$ cat src/rtl/mult_pkg.sv
// mult_pkg: shared multiplier state encoding, width and ALU codops for the mulH/mulL reads.
package mult_pkg;
    typedef enum logic [1:0] {IDLE, RUN, FIX, DONE} mult_state_t;
    localparam int MULT_WIDTH = 16;
    localparam logic [3:0] ALU_MULH = 4'd13;
    localparam logic [3:0] ALU_MULL = 4'd14;
endpackage

$ cat src/rtl/mult_seq.sv
// mult_seq: radix-2 shift-add multiplier with sign correction, holding the last product on mulH/mulL.
module mult_seq
    import mult_pkg::*;
#(
    parameter int WIDTH = MULT_WIDTH
) (
    input  logic             clk,
    input  logic             rst_n,
    input  logic             start,
    input  logic             signed_op,
    input  logic [WIDTH-1:0] operando1,
    input  logic [WIDTH-1:0] operando2,
    output logic             busy,
    output logic             done,
    output logic [WIDTH-1:0] mulH,
    output logic [WIDTH-1:0] mulL
);
    localparam int CW = $clog2(WIDTH);

    function automatic logic [2*WIDTH-1:0] cneg(input logic n, input logic [2*WIDTH-1:0] v);
        return n ? -v : v;
    endfunction

    mult_state_t      state;
    logic [CW-1:0]    cnt;
    logic [WIDTH-1:0] mcand, acc_hi, acc_lo;
    logic             neg;
    logic             n1, n2;
    logic [WIDTH-1:0] mag1, mag2, unused_hi1, unused_hi2;
    logic [WIDTH:0]   sum;

    assign n1 = signed_op & operando1[WIDTH-1];
    assign n2 = signed_op & operando2[WIDTH-1];
    // 0x8000 negates to itself, which is the correct unsigned magnitude
    assign {unused_hi1, mag1} = cneg(n1, {{WIDTH{1'b0}}, operando1});
    assign {unused_hi2, mag2} = cneg(n2, {{WIDTH{1'b0}}, operando2});
    assign sum = acc_lo[0] ? {1'b0, acc_hi} + {1'b0, mcand} : {1'b0, acc_hi};

    always_ff @(posedge clk or negedge rst_n) begin
        if (!rst_n) begin
            state  <= IDLE;
            cnt    <= '0;
            acc_hi <= '0;
            acc_lo <= '0;
            mcand  <= '0;
            neg    <= 1'b0;
            busy   <= 1'b0;
            done   <= 1'b0;
            mulH   <= '0;
            mulL   <= '0;
        end else begin
            case (state)
                IDLE: if (start) begin
                    mcand  <= mag1;
                    acc_lo <= mag2;
                    acc_hi <= '0;
                    neg    <= n1 ^ n2;
                    cnt    <= '0;
                    busy   <= 1'b1;
                    state  <= RUN;
                end
                RUN: begin
                    // acc_lo doubles as the multiplier shift register
                    {acc_hi, acc_lo} <= {sum, acc_lo[WIDTH-1:1]};
                    cnt   <= cnt + 1'b1;
                    state <= (cnt == CW'(WIDTH - 1)) ? FIX : RUN;
                end
                FIX: begin
                    {mulH, mulL} <= cneg(neg, {acc_hi, acc_lo});
                    busy  <= 1'b0;
                    done  <= 1'b1;
                    state <= DONE;
                end
                default: begin
                    done  <= 1'b0;
                    state <= IDLE;
                end
            endcase
        end
    end
endmodule

$ cat config.mk
export PLATFORM = ihp-sg13g2
export DESIGN_NAME = mult_seq
export DESIGN_NICKNAME = d
export VERILOG_FILES = /design/src/rtl/mult_pkg.sv /design/src/rtl/mult_seq.sv
export SDC_FILE = /design/constraint.sdc
export NUM_CORES = 1
export LEC_CHECK = 0
export BUFFER_PORTS_ARGS = -buffer_cell sg13g2_buf_2
export CAP_MARGIN = 20
export CORE_MARGIN = 25
export CORE_UTILIZATION = 53
export DETAILED_ROUTE_END_ITERATION = 8
export PLACE_DENSITY_LB_ADDON = 0.3
export SETUP_SLACK_MARGIN = 0.2
export SYNTH_ARGS = -nofsm -noshare
export SYNTH_HDL_FRONTEND = slang
export SYNTH_SLANG_ARGS = --single-unit
$ cat constraint.sdc
create_clock -name clk -period 1.9 [get_ports clk]
set_input_delay 0.285 -clock clk [delete_from_list [all_inputs] [get_ports clk]]
set_output_delay 0.285 -clock clk [all_outputs]
set_load 0.05 [all_outputs]
$ cat ihp-sg13g2_excerpts/config.mk
# Some lines of ihp-sg13g2/config.mk
# The design's config.mk overrides what is set with ?=.
export DONT_USE_CELLS += \
sg13g2_lgcp_1 \
sg13g2_sighold \
sg13g2_slgcp_1 \
sg13g2_dfrbp_2
export IO_PLACER_V ?= Metal2
export IO_PLACER_H ?= Metal3
export CORE_MARGIN ?= 17.5
export PLACE_DENSITY ?= 0.65
export MIN_ROUTING_LAYER    ?= Metal2
export MAX_ROUTING_LAYER    ?= Metal5
$ cat ihp-sg13g2_excerpts/tech.lef
# Some lines of ihp-sg13g2/lef/sg13g2_tech.lef
LAYER Metal1
  TYPE ROUTING ;
  DIRECTION HORIZONTAL ;
  PITCH 0.42 ;
  WIDTH 0.16 ;
END Metal1
LAYER Metal2
  TYPE ROUTING ;
  DIRECTION VERTICAL ;
  PITCH 0.48 ;
  WIDTH 0.20 ;
END Metal2
LAYER Metal3
  TYPE ROUTING ;
  DIRECTION HORIZONTAL ;
  PITCH 0.42 ;
  WIDTH 0.20 ;
END Metal3
LAYER Metal4
  TYPE ROUTING ;
  DIRECTION VERTICAL ;
  PITCH 0.48 ;
  WIDTH 0.20 ;
END Metal4
LAYER Metal5
  TYPE ROUTING ;
  DIRECTION HORIZONTAL ;
  PITCH 0.42 ;
  WIDTH 0.20 ;
END Metal5
# Some lines of ihp-sg13g2/lef/sg13g2_stdcell.lef
SITE CoreSite
  CLASS CORE ;
  SIZE 0.48 BY 3.78 ;
END CoreSite
$ cat ihp-sg13g2_excerpts/setRC.tcl
# Some lines of ihp-sg13g2/setRC.tcl
# kohm/um and pF/um, for estimates until the routed wires are extracted.
set_layer_rc -layer Metal2 -resistance 2.53519E-03 -capacitance 1.69121E-04
set_layer_rc -layer Metal3 -resistance 1.54329E-03 -capacitance 1.82832E-04
set_layer_rc -layer Metal4 -resistance 6.31424E-04 -capacitance 1.66454E-04
set_layer_rc -layer Metal5 -resistance 6.84051E-04 -capacitance 8.57431E-05
set_wire_rc -signal -resistance 2.07259E-03 -capacitance 1.73072E-04
set_wire_rc -clock -resistance 2.48603E-03 -capacitance 1.44812E-04
$ cat ihp-sg13g2_excerpts/cells.lib
/* Parts of the Liberty data used for synthesis and timing (excerpt, values as in the source).
   Cells: for some kinds of gate, the type with the most total area after synthesis of the first
   run. Some cells of the worst setup path after synthesis of the first run are included. Some of
   that path's arcs have their delay table, with only the index points near the path's slews and
   loads. Of an arc's conditions, only those that set its delay on the path are kept. The other
   tables are samples, cut to their first index points. Other cells, attributes and tables are
   omitted. */
/* ihp-sg13g2/lib/sg13g2_stdcell_typ_1p20V_25C.lib */
library (sg13g2_stdcell_typ_1p20V_25C) {
  delay_model : table_lookup;
  capacitive_load_unit (1,pf);
  leakage_power_unit : "1pW";
  time_unit : "1ns";
  voltage_unit : "1V";
  input_threshold_pct_fall : 50;
  input_threshold_pct_rise : 50;
  nom_temperature : 25;
  nom_voltage : 1.2;
  output_threshold_pct_fall : 50;
  output_threshold_pct_rise : 50;
  slew_lower_threshold_pct_fall : 20;
  slew_lower_threshold_pct_rise : 20;
  slew_upper_threshold_pct_fall : 80;
  slew_upper_threshold_pct_rise : 80;
  operating_conditions (sg13g2_stdcell_typ_1p20V_25C) {
    process : 1;
    temperature : 25;
    voltage : 1.2;
  }
  lu_table_template (TIMING_DELAY_7x7ds1) {
    variable_1 : input_net_transition;
    variable_2 : total_output_net_capacitance;
  }
  power_lut_template (passive_POWER_7x1ds1) {
    variable_1 : input_transition_time;
  }
  cell (sg13g2_a21o_1) {
    area : 12.7008;
    pin (X) {
      direction : "output";
      function : "((A1*A2)+B1)";
      timing () {
        related_pin : "A2";
        timing_sense : positive_unate;
        timing_type : combinational;
        when : "!B1";
        cell_rise (TIMING_DELAY_7x7ds1) {
          index_1 ("0.0966, 0.174, 0.3294");
          index_2 ("0.001, 0.0234, 0.039");
          values ( \
            "0.117911, 0.188922, 0.232824", \
            "0.142171, 0.214277, 0.258252", \
            "0.17877, 0.252846, 0.296815" \
          );
        }
      }
    }
    pin (A1) {
      direction : "input";
      capacitance : 0.00271758;
    }
    pin (A2) {
      direction : "input";
      capacitance : 0.00280734;
    }
    pin (B1) {
      direction : "input";
      capacitance : 0.00263163;
    }
  }
  cell (sg13g2_buf_4) {
    area : 14.5152;
    pin (X) {
      direction : "output";
      function : "A";
      timing () {
        related_pin : "A";
        timing_sense : positive_unate;
        timing_type : combinational;
        cell_fall (TIMING_DELAY_7x7ds1) {
          index_1 ("0.0186, 0.0966");
          index_2 ("0.001, 0.0936, 0.156");
          values ( \
            "0.0624446, 0.126646, 0.162059", \
            "0.0998451, 0.165055, 0.200625" \
          );
        }
      }
    }
    pin (A) {
      direction : "input";
      capacitance : 0.00370215;
    }
  }
  cell (sg13g2_dfrbpq_1) {
    area : 48.9888;
    cell_leakage_power : 510.516;
    pin (Q) {
      direction : "output";
      function : "IQ";
    }
    pin (CLK) {
      direction : "input";
      capacitance : 0.00276968;
      internal_power () {
        rise_power (passive_POWER_7x1ds1) {
          index_1 ("0.0186, 0.0966");
          values ( \
            "0.0110468, 0.0106605" \
          );
        }
      }
    }
    pin (D) {
      direction : "input";
      capacitance : 0.00141962;
    }
    pin (RESET_B) {
      direction : "input";
      capacitance : 0.00508666;
    }
    ff (IQ,IQN) {
      clear : "RESET_B'";
      clocked_on : "CLK";
      next_state : "D";
    }
  }
  cell (sg13g2_nand2_1) {
    area : 7.2576;
    cell_leakage_power : 81.2456;
    pin (Y) {
      direction : "output";
      function : "!(A*B)";
    }
    pin (A) {
      direction : "input";
      capacitance : 0.00288593;
    }
    pin (B) {
      direction : "input";
      capacitance : 0.00297812;
    }
  }
  cell (sg13g2_nand4_1) {
    area : 10.8864;
    pin (Y) {
      direction : "output";
      function : "!(A*B*C*D)";
      timing () {
        related_pin : "C";
        timing_sense : negative_unate;
        timing_type : combinational;
        cell_fall (TIMING_DELAY_7x7ds1) {
          index_1 ("0.0186, 0.0966, 0.174");
          index_2 ("0.001, 0.0234");
          values ( \
            "0.0791897, 0.257114", \
            "0.10484, 0.287102", \
            "0.122763, 0.31317" \
          );
        }
      }
    }
    pin (A) {
      direction : "input";
      capacitance : 0.00287103;
    }
    pin (B) {
      direction : "input";
      capacitance : 0.00301034;
    }
    pin (C) {
      direction : "input";
      capacitance : 0.00302907;
    }
    pin (D) {
      direction : "input";
      capacitance : 0.00299934;
    }
  }
  cell (sg13g2_nor4_2) {
    area : 21.7728;
    pin (Y) {
      direction : "output";
      function : "!(A+B+C+D)";
      timing () {
        related_pin : "D";
        timing_sense : negative_unate;
        timing_type : combinational;
        cell_rise (TIMING_DELAY_7x7ds1) {
          index_1 ("0.0186, 0.0966, 0.174");
          index_2 ("0.001, 0.0468");
          values ( \
            "0.0622659, 0.339914", \
            "0.0865372, 0.365531", \
            "0.10441, 0.392836" \
          );
        }
      }
    }
    pin (A) {
      direction : "input";
      capacitance : 0.00575888;
    }
    pin (B) {
      direction : "input";
      capacitance : 0.00571716;
    }
    pin (C) {
      direction : "input";
      capacitance : 0.00567206;
    }
    pin (D) {
      direction : "input";
      capacitance : 0.00553397;
    }
  }
  cell (sg13g2_o21ai_1) {
    area : 9.072;
    cell_leakage_power : 126.64;
    pin (Y) {
      direction : "output";
      function : "!((A1+A2)*B1)";
    }
    pin (A1) {
      direction : "input";
      capacitance : 0.00337155;
    }
    pin (A2) {
      direction : "input";
      capacitance : 0.0033406;
    }
    pin (B1) {
      direction : "input";
      capacitance : 0.00320963;
    }
  }
  cell (sg13g2_xnor2_1) {
    area : 14.5152;
    pin (Y) {
      direction : "output";
      function : "!(A^B)";
      timing () {
        related_pin : "B";
        timing_sense : positive_unate;
        timing_type : combinational;
        when : "A";
        cell_rise (TIMING_DELAY_7x7ds1) {
          index_1 ("0.0186, 0.0966, 0.174");
          index_2 ("0.001, 0.0234, 0.039");
          values ( \
            "0.0680719, 0.134896, 0.177704", \
            "0.100331, 0.168662, 0.211868", \
            "0.121679, 0.190904, 0.234317" \
          );
        }
      }
    }
    pin (A) {
      direction : "input";
      capacitance : 0.00562179;
    }
    pin (B) {
      direction : "input";
      capacitance : 0.00508831;
    }
  }
}
== Cells and area after synthesis of the first run, for the excerpt's cell types ==
{| class="wikitable"
|+ Cells by type
! cell type !! number !! area (um^2)
|-
| dfrbpq_1 || 89 || 4360.0
|-
| o21ai_1 || 105 || 952.6
|-
| nand2_1 || 106 || 769.3
|-
| xnor2_1 || 45 || 653.2
|-
| a21o_1 || 11 || 139.7
|-
| nand4_1 || 11 || 119.8
|-
| nor4_2 || 3 || 65.3
|-
| buf_4 || 1 || 14.5
|-
| other types (23) || 306 || 2865.5
|-
| all cells || 677 || 9939.8
|}

== Slew, load and delay along the worst setup path after synthesis of the first run ==
Ideal clock, no wire load.

* Path type: register to register
* Clock arrival at the launching flip-flop: 0.0000 ns

{| class="wikitable"
|+ Arc by arc
! cell type !! timing arc !! edges !! input slew (ns) !! fanout !! load (pF) !! cell delay (ns) !! output arrival (ns)
|-
| dfrbpq_1 || CLK -> Q || rise -> fall || 0.0000 || 1 || 0.0168 || 0.1839 || 0.1839
|-
| buf_16 || A -> X || fall -> fall || 0.0597 || 10 || 0.0264 || 0.0872 || 0.2711
|-
| or3_2 || A -> X || fall -> fall || 0.0223 || 4 || 0.0132 || 0.1926 || 0.4636
|-
| nor4_2 || C -> Y || fall -> rise || 0.0570 || 4 || 0.0122 || 0.1704 || 0.6341
|-
| nand4_1 || C -> Y || rise -> fall || 0.1648 || 5 || 0.0170 || 0.2556 || 0.8897
|-
| nor4_2 || C -> Y || fall -> rise || 0.2232 || 2 || 0.0061 || 0.1709 || 1.0605
|-
| nand3b_1 || B -> Y || rise -> fall || 0.1341 || 1 || 0.0036 || 0.1065 || 1.1670
|-
| buf_4 || A -> X || fall -> fall || 0.0694 || 5 || 0.0146 || 0.0963 || 1.2634
|-
| or3_2 || B -> X || fall -> fall || 0.0280 || 4 || 0.0142 || 0.1919 || 1.4552
|-
| nor4_2 || D -> Y || fall -> rise || 0.0585 || 2 || 0.0058 || 0.1041 || 1.5594
|-
| a21o_1 || A2 -> X || rise -> rise || 0.1142 || 1 || 0.0051 || 0.1365 || 1.6958
|-
| xnor2_1 || B -> Y || rise -> rise || 0.0378 || 1 || 0.0035 || 0.0836 || 1.7794
|-
| o21ai_1 || A2 -> Y || rise -> fall || 0.0640 || 1 || 0.0014 || 0.0548 || 1.8342
|}

* Arrival time: 1.8342 ns
* Required time: 1.7740 ns
* Slack: -0.0602 ns

==> results.sh, run 1 <==
export IMPL_tap_cell_count=0
export IMPL_routed_via_density=6.12
export IMPL_setup_violations=0
export IMPL_ctsHtreeMaxLevel=4
export IMPL_post_dp_hpwl_mm=15.1
export IMPL_antenna_found_initial=0
export IMPL_maxSlewHeadroom=0.844
export IMPL_worstMarginPinSlew_ns=0.390
export IMPL_drt_initial_drc_count=313
export IMPL_run_status="finished with violations"
export IMPL_synthCells=677
export IMPL_syn_area_mm2=0.00994
export IMPL_r2r_start="acc_lo[0]"
export IMPL_endpoint_kind="register"
export IMPL_clockBufferDepth=2
export IMPL_violations="max-fanout violations"
export IMPL_dieArea_mm2=0.0350
export IMPL_grt_ovfl_total=0
export IMPL_syn_to_final_growth_pct=16.3
export IMPL_syn_avg_cell_area_um2=14.7
export IMPL_ys_ff_latch=89
export IMPL_worst_clock_skew_ns=0.00772
export IMPL_die_x_um=187
export IMPL_synth_fp_nets=713
export IMPL_numCtsBuffers=17
export IMPL_grt_max_degree=17
export IMPL_grt_pass1_vias=4915
export IMPL_firstDrtPassIters=5
export IMPL_vias=5142
export IMPL_power_leakage_nw=470
export IMPL_fin_nets=863
export IMPL_drv_slew=0
export IMPL_ant_nets=0
export IMPL_cts_root_buf="buf_4"
export IMPL_p_per_area_mw_per_mm2=770
export IMPL_drive_above_1_share=0.148
export IMPL_irDropWorstVdd_v=0.0111
export IMPL_maxCapViolCount=0
export IMPL_fmax_ghz=0.541
export IMPL_crit_start="acc_lo[0]"
export IMPL_coreArea_mm2=0.0180
export IMPL_timing_final_crit_share=0.973
export IMPL_place_area_mm2=0.0107
export IMPL_cp_arrival_ns=2.06
export IMPL_io_buffer_count=69
export IMPL_fanout_violations=1
export IMPL_finalHoldViolCount=0
export IMPL_drc=0
export IMPL_regArea_mm2=0.00437
export IMPL_multi_input_area_mm2=0.00496
export IMPL_path_clk_slew_ns=0.04
export IMPL_wl_mm=19.5
export IMPL_rows=35
export IMPL_detail_route_wl_per_cell_um=23.2
export IMPL_grt_pass1_wl_mm=30.6
export IMPL_hp_class="primary input to register"
export IMPL_period_minus_slack_ns=1.85
export IMPL_stdcell_area_mm2=0.0116
export IMPL_ys_warn_count=1
export IMPL_worstSetupPathType="register to register"
export IMPL_cts_sinks=89
export IMPL_required_ns=2.11
export IMPL_clock_latency_ns=0.34
export IMPL_rsz0062_at_grt="yes"
export IMPL_cts_tree="built"
export IMPL_pin_count=70
export IMPL_worstHoldStart="start"
export IMPL_fillCellCount=932
export IMPL_start_util=0.551
export IMPL_die_h_um=187
export IMPL_final_util=0.641
export IMPL_synth_seq_area_share=0.439
export IMPL_cp_max_fo=2
export IMPL_layout_common_cells="o21ai_1, nand2_1, buf_1"
export IMPL_routabilityCongestion=0.487
export IMPL_ys_types=31
export IMPL_final_common_cell="o21ai_1"
export IMPL_start_kind="register"
export IMPL_grt_usage=0.0759
export IMPL_diodes=0
## metrics by stage
| step | power [mW] | std cells | setup slack (ns) | setup TNS [ns] | hold WS, ns |
|---|---|---|---|---|---|
| detailed placement | 7.50 | 774 | 0.0350 | 0 | 0.275 |
| global route | 9.46 | 840 | -0.0754 | -0.399 | 0.112 |
| global placement | 7.37 | 774 | 0.0766 | 0 | 0.270 |
| floorplan | 6.63 | 677 | 0.0183 | 0 | 0.260 |
| CTS | 8.81 | 830 | 0.0103 | 0 | 0.131 |
| finish | 8.89 | 840 | 0.0513 | 0 | 0.156 |
## worst max-delay path, stage by stage (launching register included)
cell	delay [ns]
dfrbpq_2	0.18
or3_2	0.19
nor4_2	0.16
nand4_1	0.14
buf_2	0.12
nor4_2	0.11
nand3b_1	0.11
buf_4	0.09
or3_2	0.18
nor4_2	0.11
buf_1	0.10
nor2_1	0.04
xnor2_1	0.10
o21ai_1	0.08
## layer usage
metal | vias to the layer above | share of wire | wire length, um | track usage
Metal1 | 2669 | - | - | -
Metal2 | 2290 | 0.53 | 10400 | 0.198
Metal3 | 183 | 0.42 | 8180 | 0.114
Metal4 | 0 | 0.048 | 943 | 0.00143
Metal5 | - | 0 | 0 | 0
## worst paths after layout
check	end	slack, ns	depth (start not counted)
setup / recovery	mulH[14]	0.05	13
hold / removal	state[0]	0.16	3
setup reg to reg	mulH[14]	0.05	13
hold reg to reg	mulL[6]	0.28	2
max in group asynchronous	busy	1.17	3
min in group asynchronous	mcand[0]	0.20	1
## cell usage after synthesis (all sizes together)
library cell  instances  share of area
or2                   4         0.0037
or3                   8          0.011
nand3                15          0.014
mux2                  2         0.0037
and3                  4         0.0051
inv                  39          0.021
xor2                 32          0.047
a21oi                14          0.013
nor2                 46          0.034
o21ai               105          0.096
and4                  2         0.0029
nand2b               13          0.012
nor4                  8          0.012
nand4                11          0.012
nor2b                 5         0.0046
dfrbpq               89           0.44
nor3                 16          0.015
xnor2                45          0.066
nand2               106          0.077
a21o                 11          0.014
buf                  53          0.044
a221oi                4         0.0058
and2                  5         0.0046
nand3b                6         0.0077
a22oi                34          0.037
## cell type report
type,count,area share
Clock inverter,7,0.00330
Timing Repair Buffer,184,0.132
Sequential cell,89,0.378
Inverter,39,0.0184
Multi-Input combinational cell,496,0.430
Clock buffer,25,0.0389
## logic make-up after synthesis
| kind of cell | after synthesis | synth area share |
|---|---|---|
| AO/OA/AOI/OAI | 168 | 0.166 |
| XOR/XNOR | 77 | 0.112 |
| AND/OR/NAND/NOR | 249 | 0.215 |
| buffers and inverters | 92 | 0.0650 |
| flip-flops | 89 | 0.439 |
| multiplexers | 2 | 0.00365 |
## what timing repair did
action | in CTS | in global routing
gates resized for setup | 5 | 20
pin swaps | 18 | 32
endpoints found under the setup margin | 16 | 25
setup buffers | 24 | 10
hold buffers | 0 | 0
## registers in the layout, indices dropped and copies added (netlist names)
| signal | flops |
|---|---|
| state | 2 |
| acc_hi | 16 |
| cnt | 4 |
| done | 1 |
| mulH | 16 |
| neg | 1 |
| mcand | 16 |
| acc_lo | 16 |
| busy | 1 |
| mulL | 16 |
## power by group
group | internal (mW) | switching, mW
Clock | 0.693 | 0.493
Sequential | 3.66 | 0.479
Combinational | 1.44 | 2.13
(Power assumes the default switching activity.)
==> run 2: changes to the inputs <==
--- a/config.mk
+++ b/config.mk
@@ -5,8 +5,10 @@
 export SDC_FILE = /design/constraint.sdc
 export NUM_CORES = 1
 export LEC_CHECK = 0
+export ABC_AREA = 1
 export BUFFER_PORTS_ARGS = -buffer_cell sg13g2_buf_2
 export CAP_MARGIN = 20
+export CORE_ASPECT_RATIO = 0.75
 export CORE_MARGIN = 25
 export CORE_UTILIZATION = 53
 export DETAILED_ROUTE_END_ITERATION = 8
==> run 2 against run 1 <==
  * The flow finishes with violations (max-fanout violations, negative setup slack)
  * Sequential power up 3%
  * Sequential share of layout area decreased by 4.9 points
  * Sequential cell count unchanged
==> results.sh, run 2 <==
export IMPL_run_status="finished with violations"
export IMPL_violations="max-fanout violations, negative setup slack"
export IMPL_worst_clock_skew_ns=0.00578
export IMPL_worstSetupPathType="register to register"
export IMPL_cp_arrival_ns=2.42
export IMPL_drc=0
export IMPL_p_per_area_mw_per_mm2=880
export IMPL_start_kind="register"
export IMPL_io_buffer_count=69
export IMPL_clock_latency_ns=0.30
export IMPL_fmax_ghz=0.446
export IMPL_ant_nets=0
export IMPL_drt_initial_drc_count=567
export IMPL_worstPathBufferInverterCount=9
export IMPL_tap_cell_count=0
export IMPL_stdcell_count=1044
export IMPL_crit_start="acc_lo[3]"
export IMPL_crit_path_frequent_cell="buf_1"
export IMPL_maxSlewHeadroom=0.820
export IMPL_r2r_start="acc_lo[3]"
export IMPL_worst_r2r_cell_count=23
export IMPL_cts_tree="built"
export IMPL_ys_flop_type="dfrbpq_1"
export IMPL_maxCapViolCount=0
export IMPL_period_minus_slack_ns=2.24
export IMPL_timing_final_crit_share=1.18
export IMPL_setup_ws_ns=-0.344
export IMPL_numCtsBuffers=17
export IMPL_fanout_violations=1
export IMPL_grt_pass1_wl_mm=37.4
export IMPL_cts_root_buf="buf_8"
export IMPL_final_common_cell="buf_1"
export IMPL_grt_ovfl_total=0
export IMPL_ys_warn_count=1
export IMPL_grt_pass1_vias=5741
export IMPL_hp_class="primary input to register"
export IMPL_post_dp_hpwl_mm=16.3
export IMPL_r2r_setup_slack_ns=-0.34
export IMPL_fillCellCount=762
export IMPL_yosys_area_top_type="dfrbpq_1"
export IMPL_ys_ff_latch=89
export IMPL_diodes=0
export IMPL_syn_to_final_growth_pct=35.6
export IMPL_rows=30
export IMPL_cp_max_fo=2
export IMPL_syn_avg_cell_area_um2=13.4
export IMPL_vias=6404
export IMPL_hold_ws_ns=0.200
export IMPL_cp_top_family="simple AND/OR/NAND/NOR gates"
export IMPL_synth_top_cell_area_share=0.445
export IMPL_required_ns=2.08
export IMPL_start_util=0.553
export IMPL_synth_seq_area_share=0.445
export IMPL_synth_most_common_cell="nand2_1"
export IMPL_ys_types=29
export IMPL_rr_endpoint="mulH[0]"
export IMPL_antenna_found_initial=0
export IMPL_layout_common_cells="buf_1, buf_2, nand2_1"
export IMPL_synthTopCellsByCount="nand2_1, a21oi_1, nor2_1"
export IMPL_endpoint_kind="register"
export IMPL_firstDrtPassIters=5
export IMPL_clockBufferDepth=2
export IMPL_drive_above_1_share=0.202
export IMPL_grt_max_degree=17
export IMPL_path_clk_slew_ns=0.03
export IMPL_detail_route_wl_per_cell_um=25.1
export IMPL_finalHoldViolCount=0
export IMPL_ctsHtreeMaxLevel=4
export IMPL_die_x_um=207
export IMPL_worstMarginPinSlew_ns=0.451
export IMPL_fin_nets=1075
export IMPL_setup_worst_path_end="mulH[0]"
export IMPL_yosys_top_cells_area="dfrbpq_1, nand2_1, a21oi_1"
export IMPL_coreArea_mm2=0.0177
export IMPL_irDropWorstVdd_v=0.0862
export IMPL_synthCells=734
export IMPL_drv_slew=0
export IMPL_routed_via_density=6.13
export IMPL_synth_fp_nets=770
export IMPL_fin_setup_tns_ns=-4.97
export IMPL_crit_cells=23
export IMPL_rsz0062_at_grt="yes"
export IMPL_dp_cells=864
export IMPL_syn_area_mm2=0.00981
export IMPL_path_cells="inv_2 -> nand4_1 -> nor2_2 -> nand2_2 -> nor2_2 -> nand2_2 -> nor2_2 -> nand2_2 -> nor3_2 -> nand2_2 -> nor2_2 -> nand2_2 -> buf_2 -> buf_1 -> buf_1 -> buf_1 -> buf_1 -> buf_1 -> buf_1 -> buf_2 -> o21ai_1 -> xnor2_1 -> a21oi_1"
export IMPL_cts_sinks=89
export IMPL_worst_path_largest_cell_delay_ns=0.19
export IMPL_power_leakage_nw=384
export IMPL_die_h_um=168
export IMPL_grt_usage=0.0923
export IMPL_wl_mm=26.2
export IMPL_setup_violations=29
export IMPL_routabilityCongestion=0.502
export IMPL_pin_count=70
export IMPL_cp_slowest_cell="dfrbpq_2"
export IMPL_dieArea_mm2=0.0347
==> run 2: through the flow <==
stage / util / power (mW) / setup slack, ns / area [um2]
after floorplan: - / 7.11 / -0.0760 / 9810
after global placement: 0.615 / 8.16 / -0.0554 / 10900
after detailed placement: 0.615 / 8.31 / -0.106 / 10900
after CTS: 0.710 / 10.9 / -0.117 / 12600
after global routing: 0.749 / 12.4 / -0.537 / 13300
final: 0.749 / 11.7 / -0.344 / 13300
==> run 2: worst min-delay path by stage <==
stage | end | slack, ns | cells after the start | startpoint
2_1_floorplan | cnt[2] | 0.26 | 2 | cnt[2]
3_5_place_dp | mulH[12] | 0.29 | 2 | mulH[12]
5_1_grt | acc_lo[15] | 0.21 | 3 | operando2[15]
4_1_cts | acc_lo[15] | 0.19 | 3 | operando2[15]
6_report | mcand[15] | 0.20 | 3 | operando1[15]
3_3_place_gp | cnt[2] | 0.28 | 2 | cnt[2]
==> run 2: tightest hold or removal path, stage by stage <==
cell and delay [ns]:
buf_2 0.08, nand3_1 0.05, o21ai_1 0.04
==> run 2: area by class of cell <==
class,count,area (um2),area share
inverters,88,528,0.0397
flip-flops and latches,89,4370,0.329
multi-input cells,526,4990,0.375
clock inverters,7,38.1,0.00286
repair buffers,317,2620,0.197
clock buffers,17,749,0.0563
==> run 2: repair_timing <==
action | 4_1_cts | 5_1_grt
setup buffers | 109 | 47
setup endpoints to repair | 22 | 38
hold buffers | 0 | 0
pin swaps | 18 | 46
gates resized for setup | 29 | 82
==> run 2: kinds of logic after synthesis <==
| logic type | count (synthesis) | synth area share |
|---|---|---|
| buffers and inverters | 119 | 0.0753 |
| xor gates and xnor gates | 44 | 0.0651 |
| and+or+nand+nor | 295 | 0.240 |
| DFF | 89 | 0.445 |
| AOI/OAI and AO/OA | 187 | 0.175 |
==> run 2: per-layer routing <==
| metal | global-route usage | vias to the layer above | wire (um) |
|---|---|---|---|
| Metal4 | 0.00428 | 8 | 2890 |
| Metal1 | - | 3055 | - |
| Metal5 | 0 | - | 96 |
| Metal2 | 0.240 | 2883 | 13100 |
| Metal3 | 0.136 | 458 | 10100 |
==> run 2: power breakdown <==
part / switching [mW] / internal, mW
Combinational: 3.37 / 2.18
Clock: 0.608 / 1.27
Sequential: 0.447 / 3.83
==> run 3: changes to the inputs <==
--- a/config.mk
+++ b/config.mk
@@ -12,8 +12,10 @@
 export CORE_MARGIN = 25
 export CORE_UTILIZATION = 53
 export DETAILED_ROUTE_END_ITERATION = 8
+export MAX_ROUTING_LAYER = Metal4
 export PLACE_DENSITY_LB_ADDON = 0.3
 export SETUP_SLACK_MARGIN = 0.2
+export SKIP_CTS_REPAIR_TIMING = 1
 export SYNTH_ARGS = -nofsm -noshare
 export SYNTH_HDL_FRONTEND = slang
 export SYNTH_SLANG_ARGS = --single-unit
==> run 3 against run 2 <==
  * Hold slack better by 0.0015 ns
  * Register-to-register slack better by 0.097 ns
  * Global-route usage up 2.2 points
  * Utilization is 5.1 points lower
  * Sequential share of layout area up 2.4 points
  * Clock skew rose by 0.010 ns
  * Power is 8.7% lower
  * The run still ends with max-fanout violations, negative setup slack unresolved
==> results.sh, run 3 (synthesis results as in run 2) <==
export IMPL_period_minus_slack_ns=2.15
export IMPL_ant_nets=0
export IMPL_diodes=0
export IMPL_cts_tree="built"
export IMPL_endpoint_kind="register"
export IMPL_antenna_found_initial=0
export IMPL_fin_total_pwr_mw=10.7
export IMPL_grt_pass1_vias=5293
export IMPL_hold_ws_ns=0.202
export IMPL_grt_pass1_wl_mm=33.6
export IMPL_path_cells="inv_2 -> nand4_1 -> nor2_2 -> nand2_2 -> nor2_2 -> nand2_2 -> nor2_2 -> nand2_2 -> nor3_2 -> nand2_2 -> nor2_2 -> nand2_2 -> nor3_2 -> nand4_1 -> nor3_2 -> buf_8 -> buf_1 -> nand2_2 -> a21oi_1 -> nand3b_1 -> nand2_1"
export IMPL_clockBufferDepth=2
export IMPL_power_leakage_nw=428
export IMPL_cp_arrival_ns=2.33
export IMPL_p_per_area_mw_per_mm2=862
export IMPL_wl_mm=22.5
export IMPL_io_buffer_count=69
export IMPL_fmax_ghz=0.466
export IMPL_routed_via_density=6.02
export IMPL_worst_clock_skew_ns=0.0158
export IMPL_pin_count=70
export IMPL_clock_latency_ns=0.31
export IMPL_cts_root_buf="buf_8"
export IMPL_maxCapViolCount=0
export IMPL_syn_to_final_growth_pct=26.5
export IMPL_multi_input_area_mm2=0.00489
export IMPL_start_kind="register"
export IMPL_cp_max_fo=7
export IMPL_timing_final_crit_share=1.13
export IMPL_drt_initial_drc_count=379
export IMPL_drive_above_1_share=0.180
export IMPL_post_dp_hpwl_mm=16.3
export IMPL_required_ns=2.08
export IMPL_firstDrtPassIters=5
export IMPL_die_h_um=168
export IMPL_setup_violations=14
export IMPL_rsz0062_at_grt="yes"
export IMPL_grt_max_degree=17
export IMPL_run_status="finished with violations"
export IMPL_detail_route_wl_per_cell_um=24.0
export IMPL_final_util=0.699
export IMPL_worstSetupPathType="register to register"
export IMPL_coreArea_mm2=0.0177
export IMPL_fanout_violations=1
export IMPL_start_util=0.553
export IMPL_finalHoldViolCount=0
export IMPL_regArea_mm2=0.00437
export IMPL_drc=0
export IMPL_fillCellCount=829
export IMPL_hp_class="primary input to register"
export IMPL_die_x_um=207
export IMPL_irDropWorstVdd_v=0.0201
export IMPL_ctsHtreeMaxLevel=4
export IMPL_violations="max-fanout violations, negative setup slack"
export IMPL_crit_path_frequent_cell="nand2_2"
export IMPL_cp_slowest_cell="dfrbpq_2"
export IMPL_grt_ovfl_total=0
export IMPL_fin_nets=970
export IMPL_drv_slew=0
export IMPL_fin_setup_tns_ns=-2.30
export IMPL_setup_ws_ns=-0.248
export IMPL_final_common_cell="buf_1"
export IMPL_routabilityCongestion=0.620
export IMPL_grt_usage=0.114
export IMPL_layout_common_cells="buf_1, nand2_1, nor2_1"
export IMPL_dieArea_mm2=0.0347
export IMPL_tap_cell_count=0
export IMPL_numCtsBuffers=17
export IMPL_path_clk_slew_ns=0.03
export IMPL_worstMarginPinSlew_ns=0.511
export IMPL_cts_sinks=89
export IMPL_rows=30
export IMPL_worst_path_largest_cell_delay_ns=0.19
export IMPL_vias=5650
export IMPL_maxSlewHeadroom=0.796
run 3: worst paths after layout:
path	from	endpoint	slack, ns	depth (start not counted)
worst max-delay path	acc_lo[1]	mulH[10]	-0.25	21
worst min-delay path	operando1[15]	mcand[15]	0.20	3
worst max register to register	acc_lo[1]	mulH[10]	-0.25	21
worst min register to register	mulH[14]	mulH[14]	0.29	2
max in group asynchronous	rst_n	busy	1.11	3
min in group asynchronous	rst_n	mulH[4]	0.37	2
run 3: power by group:
part           switching, mW  internal (mW)
Sequential             0.429           3.83
Combinational           2.90           1.65
Clock                  0.600           1.27
run 3: layout make-up:
class / count / share of cell area
Clock inverter: 7 / 0.00307
Multi-Input combinational cell: 526 / 0.394
Timing Repair Buffer: 212 / 0.147
Sequential cell: 89 / 0.353
Clock buffer: 17 / 0.0604
Inverter: 88 / 0.0423
run 3: critical path: cells and delay by family, from the launching register on:
kind	cells	cell delay (ns)
simple gates	17	1.56
compound gates	1	0.07
flops	1	0.19
buf+inv	3	0.21
run 3: layer usage:
layer / wire length, um / track usage / up-vias
Metal2: 11700 / 0.207 / 2584
Metal1: - / - / 2839
Metal3: 9570 / 0.129 / 227
Metal4: 1250 / 0.00201 / 0
Metal5: 0 / - / -
run 3: per-stage QoR:
step | cell area, um2 | setup WS [ns] | cells
floorplan | 9810 | -0.0760 | 734
global placement | 10900 | -0.0554 | 864
detailed placement | 10900 | -0.106 | 864
CTS | 11700 | -0.155 | 888
global route | 12400 | -0.432 | 939
finish | 12400 | -0.248 | 939
